<file path="src/rtl/player_knife_if.sv">
// Play-field bundle between the player knife block and its surroundings.
// Pure wiring; no latency of its own.
// No backpressure: every field is a frame-rate level signal.
interface player_knife_if;
    logic [3:0] game_state;
    logic [9:0] BallX;
    logic [9:0] BallY;
    logic [9:0] BallS;
    logic       throw_key;
    logic [9:0] monsterX;
    logic [9:0] monsterY;
    logic       monster_exist;
    logic [9:0] fireballX;
    logic [9:0] fireballY;
    logic [9:0] fireballS;
    logic       fireball_exist;
    logic [9:0] knifeX;
    logic [9:0] knifeY;
    logic       knife_exist;
    logic       knife_hit;
    logic [5:0] player_life_value;
    logic       player_dead;

    // Game / HUD side: drives player, monster and fireball state, observes the knife and health
    modport master (
        output game_state, BallX, BallY, BallS, throw_key,
               monsterX, monsterY, monster_exist,
               fireballX, fireballY, fireballS, fireball_exist,
        input  knifeX, knifeY, knife_exist, knife_hit, player_life_value, player_dead
    );

    // Knife block side
    modport slave (
        input  game_state, BallX, BallY, BallS, throw_key,
               monsterX, monsterY, monster_exist,
               fireballX, fireballY, fireballS, fireball_exist,
        output knifeX, knifeY, knife_exist, knife_hit, player_life_value, player_dead
    );
endinterface

</file>
<file path="src/rtl/player_knife.sv">
// Player knife launcher (IDLE/FLYING/COOLDOWN) plus fireball-vs-player health scoring.
// Latency: every output is registered; inputs take effect on the next frame_clk edge.
// No backpressure; optional homing flight enabled by defining PLAYER_KNIFE_HOMING_EN.
module player_knife #(
    parameter int KNIFE_STEP      = 4,
    parameter int RIGHT_EDGE      = 639,
    parameter int COOLDOWN_FRAMES = 15,
    parameter int PLAYER_LIFE     = 5,
    parameter int INVULN_FRAMES   = 30
) (
    input  logic          frame_clk,
    input  logic          Reset_n,
    player_knife_if.slave bus
);

    localparam logic [10:0] STEP      = 11'(KNIFE_STEP);
    localparam logic [9:0]  EDGE_X    = 10'(RIGHT_EDGE);
    localparam logic [7:0]  CD_LAST   = 8'(COOLDOWN_FRAMES - 1);
    localparam logic [5:0]  LIFE_INIT = 6'(PLAYER_LIFE);
    localparam logic [7:0]  INV_LOAD  = 8'(INVULN_FRAMES);

    typedef enum logic [1:0] {
        IDLE     = 2'd0,
        FLYING   = 2'd1,
        COOLDOWN = 2'd2
    } state_t;

    state_t      state;
    logic [9:0]  knife_x;
    logic [9:0]  knife_y;
    logic        knife_exist;
    logic        knife_hit;
    logic [7:0]  cd_cnt;
    logic [5:0]  life;
    logic        dead;
    logic [7:0]  inv_cnt;
    logic        throw_d;

    logic        play;
    logic        trig;
    logic        in_win;
    logic        fb_hit;
    logic        kill;

    logic signed [11:0] kx, ky, mx, my;
    logic signed [11:0] dx, dy;
    logic        [11:0] adx, ady, reach;

    // Position add that clamps at the right edge of the 10-bit coordinate space
    function automatic logic [9:0] sat_add(input logic [9:0] a, input logic [10:0] b);
        logic [11:0] s;
        s = {2'b00, a} + {1'b0, b};
        return (s > 12'd1023) ? 10'd1023 : s[9:0];
    endfunction

    assign play = (bus.game_state == 4'd2);
    assign trig = bus.throw_key & ~throw_d;

    // Signed window and distance math so small coordinates never wrap
    always_comb begin
        kx    = $signed({2'b00, knife_x});
        ky    = $signed({2'b00, knife_y});
        mx    = $signed({2'b00, bus.monsterX});
        my    = $signed({2'b00, bus.monsterY});
        dx    = $signed({2'b00, bus.fireballX}) - $signed({2'b00, bus.BallX});
        dy    = $signed({2'b00, bus.fireballY}) - $signed({2'b00, bus.BallY});
        adx   = dx[11] ? $unsigned(-dx) : $unsigned(dx);
        ady   = dy[11] ? $unsigned(-dy) : $unsigned(dy);
        reach = {2'b00, bus.BallS} + {2'b00, bus.fireballS};

        in_win = bus.monster_exist &&
                 (kx >= mx - 12'sd2)  && (kx <= mx + 12'sd3) &&
                 (ky >= my - 12'sd30) && (ky <= my + 12'sd30);

        fb_hit = play && bus.fireball_exist && (inv_cnt == 8'd0) &&
                 !dead && (life != 6'd0) && (adx <= reach) && (ady <= reach);
        kill   = fb_hit && (life == 6'd1);
    end

    // Previous throw_key level for edge detection; tracked even outside play so a held key never fires
    always_ff @(posedge frame_clk or negedge Reset_n) begin
        if (!Reset_n) begin
            throw_d <= 1'b0;
        end else begin
            throw_d <= bus.throw_key;
        end
    end

    // Health and post-hit immunity
    always_ff @(posedge frame_clk or negedge Reset_n) begin
        if (!Reset_n) begin
            life    <= LIFE_INIT;
            dead    <= 1'b0;
            inv_cnt <= 8'd0;
        end else if (!play) begin
            life    <= LIFE_INIT;
            dead    <= 1'b0;
            inv_cnt <= 8'd0;
        end else if (fb_hit) begin
            inv_cnt <= INV_LOAD;
            if (kill) begin
                life <= 6'd0;
                dead <= 1'b1;
            end else begin
                life <= life - 6'd1;
            end
        end else if (inv_cnt != 8'd0) begin
            inv_cnt <= inv_cnt - 8'd1;
        end
    end

    // Knife FSM with registered position, flight flag and hit pulse
    always_ff @(posedge frame_clk or negedge Reset_n) begin
        if (!Reset_n) begin
            state       <= IDLE;
            knife_x     <= 10'd0;
            knife_y     <= 10'd0;
            knife_exist <= 1'b0;
            knife_hit   <= 1'b0;
            cd_cnt      <= 8'd0;
        end else if (!play || dead || kill) begin
            // Out of play or dead: park on the player; a fatal hit also cancels a same-frame throw
            state       <= IDLE;
            knife_x     <= bus.BallX;
            knife_y     <= bus.BallY;
            knife_exist <= 1'b0;
            knife_hit   <= 1'b0;
            cd_cnt      <= 8'd0;
        end else begin
            knife_hit <= 1'b0;
            case (state)
                IDLE: begin
                    if (trig) begin
                        state       <= FLYING;
                        knife_x     <= sat_add(bus.BallX, {1'b0, bus.BallS});
                        knife_y     <= bus.BallY;
                        knife_exist <= 1'b1;
                    end else begin
                        knife_x     <= bus.BallX;
                        knife_y     <= bus.BallY;
                        knife_exist <= 1'b0;
                    end
                end
                FLYING: begin
                    // Hit test on the position currently presented; a hit wins over the edge
                    if (in_win || (knife_x >= EDGE_X)) begin
                        state       <= COOLDOWN;
                        knife_hit   <= in_win;
                        knife_exist <= 1'b0;
                        knife_x     <= bus.BallX;
                        knife_y     <= bus.BallY;
                        cd_cnt      <= 8'd0;
                    end else begin
                        knife_x <= sat_add(knife_x, STEP);
`ifdef PLAYER_KNIFE_HOMING_EN
                        if (bus.monster_exist) begin
                            if (knife_y < bus.monsterY) begin
                                knife_y <= knife_y + 10'd1;
                            end else if (knife_y > bus.monsterY) begin
                                knife_y <= knife_y - 10'd1;
                            end
                        end
`endif
                    end
                end
                COOLDOWN: begin
                    // Triggers are simply ignored here, so nothing is queued for later
                    knife_x     <= bus.BallX;
                    knife_y     <= bus.BallY;
                    knife_exist <= 1'b0;
                    if (cd_cnt == CD_LAST) begin
                        state  <= IDLE;
                        cd_cnt <= 8'd0;
                    end else begin
                        cd_cnt <= cd_cnt + 8'd1;
                    end
                end
                default: begin
                    state       <= IDLE;
                    knife_exist <= 1'b0;
                end
            endcase
        end
    end

    assign bus.knifeX            = knife_x;
    assign bus.knifeY            = knife_y;
    assign bus.knife_exist       = knife_exist;
    assign bus.knife_hit         = knife_hit;
    assign bus.player_life_value = life;
    assign bus.player_dead       = dead;

endmodule
</file>
<file path="src/flat_wrapper.sv">
// flat-port wrapper written by rule: the top's interface ports become plain ports
module player_knife_flat 
#(
    parameter int KNIFE_STEP      = 4,
    parameter int RIGHT_EDGE      = 639,
    parameter int COOLDOWN_FRAMES = 15,
    parameter int PLAYER_LIFE     = 5,
    parameter int INVULN_FRAMES   = 30
)
  (frame_clk, Reset_n, bus_game_state, bus_BallX, bus_BallY, bus_BallS, bus_throw_key, bus_monsterX, bus_monsterY, bus_monster_exist, bus_fireballX, bus_fireballY, bus_fireballS, bus_fireball_exist, bus_knifeX, bus_knifeY, bus_knife_exist, bus_knife_hit, bus_player_life_value, bus_player_dead);
  player_knife_if bus_i ();
  input  logic frame_clk;
  input  logic Reset_n;
  input wire logic [$bits(bus_i.game_state)-1:0] bus_game_state;
  input wire logic [$bits(bus_i.BallX)-1:0] bus_BallX;
  input wire logic [$bits(bus_i.BallY)-1:0] bus_BallY;
  input wire logic [$bits(bus_i.BallS)-1:0] bus_BallS;
  input wire logic [$bits(bus_i.throw_key)-1:0] bus_throw_key;
  input wire logic [$bits(bus_i.monsterX)-1:0] bus_monsterX;
  input wire logic [$bits(bus_i.monsterY)-1:0] bus_monsterY;
  input wire logic [$bits(bus_i.monster_exist)-1:0] bus_monster_exist;
  input wire logic [$bits(bus_i.fireballX)-1:0] bus_fireballX;
  input wire logic [$bits(bus_i.fireballY)-1:0] bus_fireballY;
  input wire logic [$bits(bus_i.fireballS)-1:0] bus_fireballS;
  input wire logic [$bits(bus_i.fireball_exist)-1:0] bus_fireball_exist;
  output wire logic [$bits(bus_i.knifeX)-1:0] bus_knifeX;
  output wire logic [$bits(bus_i.knifeY)-1:0] bus_knifeY;
  output wire logic [$bits(bus_i.knife_exist)-1:0] bus_knife_exist;
  output wire logic [$bits(bus_i.knife_hit)-1:0] bus_knife_hit;
  output wire logic [$bits(bus_i.player_life_value)-1:0] bus_player_life_value;
  output wire logic [$bits(bus_i.player_dead)-1:0] bus_player_dead;
  assign bus_i.game_state = bus_game_state;
  assign bus_i.BallX = bus_BallX;
  assign bus_i.BallY = bus_BallY;
  assign bus_i.BallS = bus_BallS;
  assign bus_i.throw_key = bus_throw_key;
  assign bus_i.monsterX = bus_monsterX;
  assign bus_i.monsterY = bus_monsterY;
  assign bus_i.monster_exist = bus_monster_exist;
  assign bus_i.fireballX = bus_fireballX;
  assign bus_i.fireballY = bus_fireballY;
  assign bus_i.fireballS = bus_fireballS;
  assign bus_i.fireball_exist = bus_fireball_exist;
  assign bus_knifeX = bus_i.knifeX;
  assign bus_knifeY = bus_i.knifeY;
  assign bus_knife_exist = bus_i.knife_exist;
  assign bus_knife_hit = bus_i.knife_hit;
  assign bus_player_life_value = bus_i.player_life_value;
  assign bus_player_dead = bus_i.player_dead;
  player_knife #(.KNIFE_STEP(KNIFE_STEP), .RIGHT_EDGE(RIGHT_EDGE), .COOLDOWN_FRAMES(COOLDOWN_FRAMES), .PLAYER_LIFE(PLAYER_LIFE), .INVULN_FRAMES(INVULN_FRAMES)) u_core (.frame_clk(frame_clk), .Reset_n(Reset_n), .bus(bus_i));
endmodule
</file>
<file path="config.mk">
export PLATFORM = ihp-sg13g2
export DESIGN_NAME = player_knife_flat
export DESIGN_NICKNAME = d
export VERILOG_FILES = /design/src/rtl/player_knife_if.sv /design/src/rtl/player_knife.sv /design/src/flat_wrapper.sv
export SDC_FILE = /design/constraint.sdc
export NUM_CORES = 1
export LEC_CHECK = 0
export ABC_CLOCK_PERIOD_IN_PS = 3350
export BUFFER_PORTS_ARGS = -buffer_cell sg13g2_buf_2
export CAP_MARGIN = 10
export CORE_MARGIN = 22
export CORE_UTILIZATION = 56
export DETAILED_ROUTE_END_ITERATION = 12
export PLACE_DENSITY = 0.79
export SYNTH_ARGS = -nofsm -noshare
export SYNTH_HDL_FRONTEND = slang
export SYNTH_SLANG_ARGS = --single-unit
</file>
<file path="constraint.sdc">
create_clock -name frame_clk -period 3.35 [get_ports frame_clk]
set_input_delay 0.1675 -clock frame_clk [delete_from_list [all_inputs] [get_ports frame_clk]]
set_output_delay 0.1675 -clock frame_clk [all_outputs]
set_load 0.02 [all_outputs]
</file>
==> flow_summary.json <==
{
  "cts_sinks": 48,
  "worstPathArrival_ns": 2.99,
  "setup_ws_ns": 0.4133,
  "p_sw_uw": 616.3,
  "r2r_end": "u_core.bus.player_life_value[4]",
  "worst-setup-path-type": "input port to register",
  "die_x_um": 201.6,
  "dp_slack_ns": 0.3010,
  "synth_seq_cells": 48,
  "reg2reg_depth": 12,
  "finalClockSkew_ns": 0.004678,
  "fin_crit_ns": 2.937,
  "die_area_um2": 40630,
  "min_from": "bus_throw_key",
  "antenna_left": 0,
  "core_area_um2": 24400,
  "wl_metal3_um": 14180,
  "p_sw_share_pct": 32.16,
  "grt_max_degree": 9,
  "startpoint_type": "input port",
  "critPathRequiredTime_ns": 3.40,
  "cts_buffer_depth": 2,
  "ios": 118,
  "total_leakage_power_nw": 655.6,
  "syn_nets": 1324,
  "antenna_cells": 0,
  "die_y_um": 201.6,
  "row_count": 41,
  "endpoint_kind": "register",
  "ir_drop_mv": 3.274,
  "r2r_start": "u_core.inv_cnt[0]",
  "seq_power_share_pct": 41.9,
  "yosys_warnings": 1,
  "grt_pass1_wl_um": 51340,
  "grt_pass1_vias": 8435,
  "hold-path-cell-count": 1,
  "syn_avg_cell_area_um2": 11.26,
  "initial_utilization_pct": 56.98,
  "pwr-share-clk_pct": 17.5,
  "cts_resized": 0,
  "worstSkewPairLatency_ns": 0.17,
  "nNetsFinal": 1415,
  "cts_buffers": 9,
  "power_frac_comb_pct": 40.7,
  "synthCells": 1235,
  "gp_congestion": 0.5236,
  "worstMarginPinSlew_ns": 0.4247,
  "hold_path_end": "u_core.throw_d",
  "dp.final_hpwl_um": 27070,
  "htreeDepth": 3,
  "n_tap_cell": 0,
  "port_buffers": 117,
  "status": "complete, no violations",
  "grtUsageTotal_pct": 10.55,
  "drtPass1Iterations": 5,
  "fmax_mhz": 340.5,
  "slew_headroom_pct": 83.06,
  "drt_iter0_drc": 586,
  "wl_um": 32280,
  "cp-startpoint": "bus_BallY[0]",
  "wl_metal4_um": 1479,
  "synth_area_um2": 13900,
  "yosysSeqAreaShare_pct": 16.92,
  "cts.clk_slew.worst_paths_ns": 0.03,
  "setup_viol": 0,
  "gr-total-overflow": 0,
  "cts_hold_buf": 0,
  "power_mw": 1.916,
  "drv_fanout": 0,
  "max-cap-violations": 0,
  "setup_tns_ns": 0,
  "finalCritPeriodShare_pct": 87.66,
  "p_int_mw": 1.300,
  "rrSetupSlack_ns": 0.84,
  "antenna_found_initial": 0,
  "finalHoldViolCount": 0,
  "wl_per_cell_um": 24.38,
  "drc": 0,
  "wl_metal2_um": 16620,
  "route.vias.total": 8914,
  "report.final.slew_viol_count": 0,
  "clockRootBuffer": "buf_8",
  "min_path_type": "input port to register",
  "holdWs_ns": 0.09868,
  "cts_setup_buffers": 0,
  "p_per_area_nw_per_um2": 129.7,
  "viasPerCell": 6.733,
  "area_growth_pct": 6.251,
  "crit_fanout": 8,
  "fin_area_um2": 14770,
  "tritoncts": "done",
  "rsz0062_at_grt": "false",
  "post_route_cells_drive_above_1_share_pct": 10.35,
  "yosysUniqueCellTypes": 35,
  "placed_area_um2": 14560
}
cell families (layout without fill, tap and decap cells):
logic type	after synthesis	count (layout)	share of synthesized area [%]
AOI/OAI and AO/OA	343	343	25.65
xor gates and xnor gates	75	75	7.832
buffers and inverters	164	253	8.706
DFF	48	48	16.92
muxes	19	19	2.480
and+or+nand+nor	586	586	38.41
power groups by stage:
stage | Clock (mW) | Sequential (mW) | Combinational (mW)
floorplan | 0 | 0.809 | 0.594
global placement | 0 | 0.808 | 0.748
detailed placement | 0 | 0.809 | 0.763
CTS | 0.341 | 0.802 | 0.766
global route | 0.363 | 0.804 | 0.857
finish | 0.335 | 0.802 | 0.780
critical path: stages:
cell and delay, ns:
buf_2 0.08, nor2b_1 0.26, o21ai_1 0.18, a21o_1 0.16, a221oi_1 0.25, xor2_1 0.26
nand3_1 0.24, o21ai_1 0.20, xnor2_1 0.14, o21ai_1 0.08, or3_1 0.17, a221oi_1 0.35
buf_1 0.25, a21o_1 0.15, a21oi_1 0.05
metrics by stage:
stage / cells / util [%]
after floorplan: 1235 / -
after global placement: 1315 / 59.67
after detailed placement: 1315 / 59.67
after CTS: 1324 / 60.54
after global routing: 1324 / 60.54
final: 1324 / 60.54
cell usage after synthesis (all sizes together):
cell type	n	share of area, %
nand2	79	4.1
or2	30	2.0
a221oi	42	4.4
and2	28	1.8
a22oi	31	2.4
xnor2	50	5.2
nor2b	56	3.7
xor2	25	2.6
mux2	19	2.5
or3	6	0.55
nand4	21	1.6
o21ai	122	8.0
nand3b	28	2.6
buf	98	6.1
nor4	30	2.5
and3	11	1.0
nor2	115	6.0
inv	66	2.6
or4	8	0.84
nand3	58	3.8
and4	5	0.52
a21o	44	4.0
nand2b	56	3.7
a21oi	104	6.9
dfrbpq	48	17
nor3	55	3.7
registers in the layout (all words and copies together), names as in the netlist:
| signal | count |
|---|---|
| u_core.bus.player_life_value | 6 |
| u_core.bus.knifeX | 10 |
| u_core.inv_cnt | 8 |
| u_core.bus.knife_hit | 1 |
| u_core.bus.knife_exist | 1 |
| u_core.bus.player_dead | 1 |
| u_core.state | 2 |
| u_core.bus.knifeY | 10 |
| u_core.cd_cnt | 8 |
| u_core.throw_d | 1 |
per-layer routing:
metal,part of all wire [%],track usage (%)
Metal2,51,26.74
Metal3,44,16.36
Metal4,4.6,0.2892
Metal5,0,0
layout by cell type (no fill, tap or decap), types with 21 or more instances in the layout:
cell      Yosys  final
o21ai_1     122    122
buf_2        27    119
nor2_1      114    114
a21oi_1     102    102
nand2_1      79     79
inv_1        66     66
buf_1        61     59
nand3_1      58     58
nor2b_1      55     55
nand2b_1     55     55
nor3_1       53     53
xnor2_1      50     50
dfrbpq_1     48     48
a21o_1       44     44
a221oi_1     42     42
a22oi_1      31     31
or2_1        30     30
and2_1       28     28
nand3b_1     28     28
nor4_1       28     28
xor2_1       25     25
nand4_1      21     21
final cells by class:
class                           count  area (µm²)
Sequential cell                    48        2351
Multi-Input combinational cell   1023       10340
Clock buffer                        9       212.3
Fill cell                        1436        9629
Inverter                           66       359.3
Timing Repair Buffer              178        1508
worst max path at each step:
stage | slack, ns | to | cells past startpoint
floorplan | 0.97 | u_core.bus.player_life_value[5] | 16
global placement | 0.36 | u_core.bus.knifeY[0] | 15
detailed placement | 0.30 | u_core.bus.knifeY[1] | 15
CTS | 0.47 | u_core.bus.knifeY[5] | 15
global route | 0.15 | u_core.bus.knifeY[4] | 15
finish | 0.41 | u_core.bus.player_life_value[4] | 15
(Power assumes the default switching activity.)
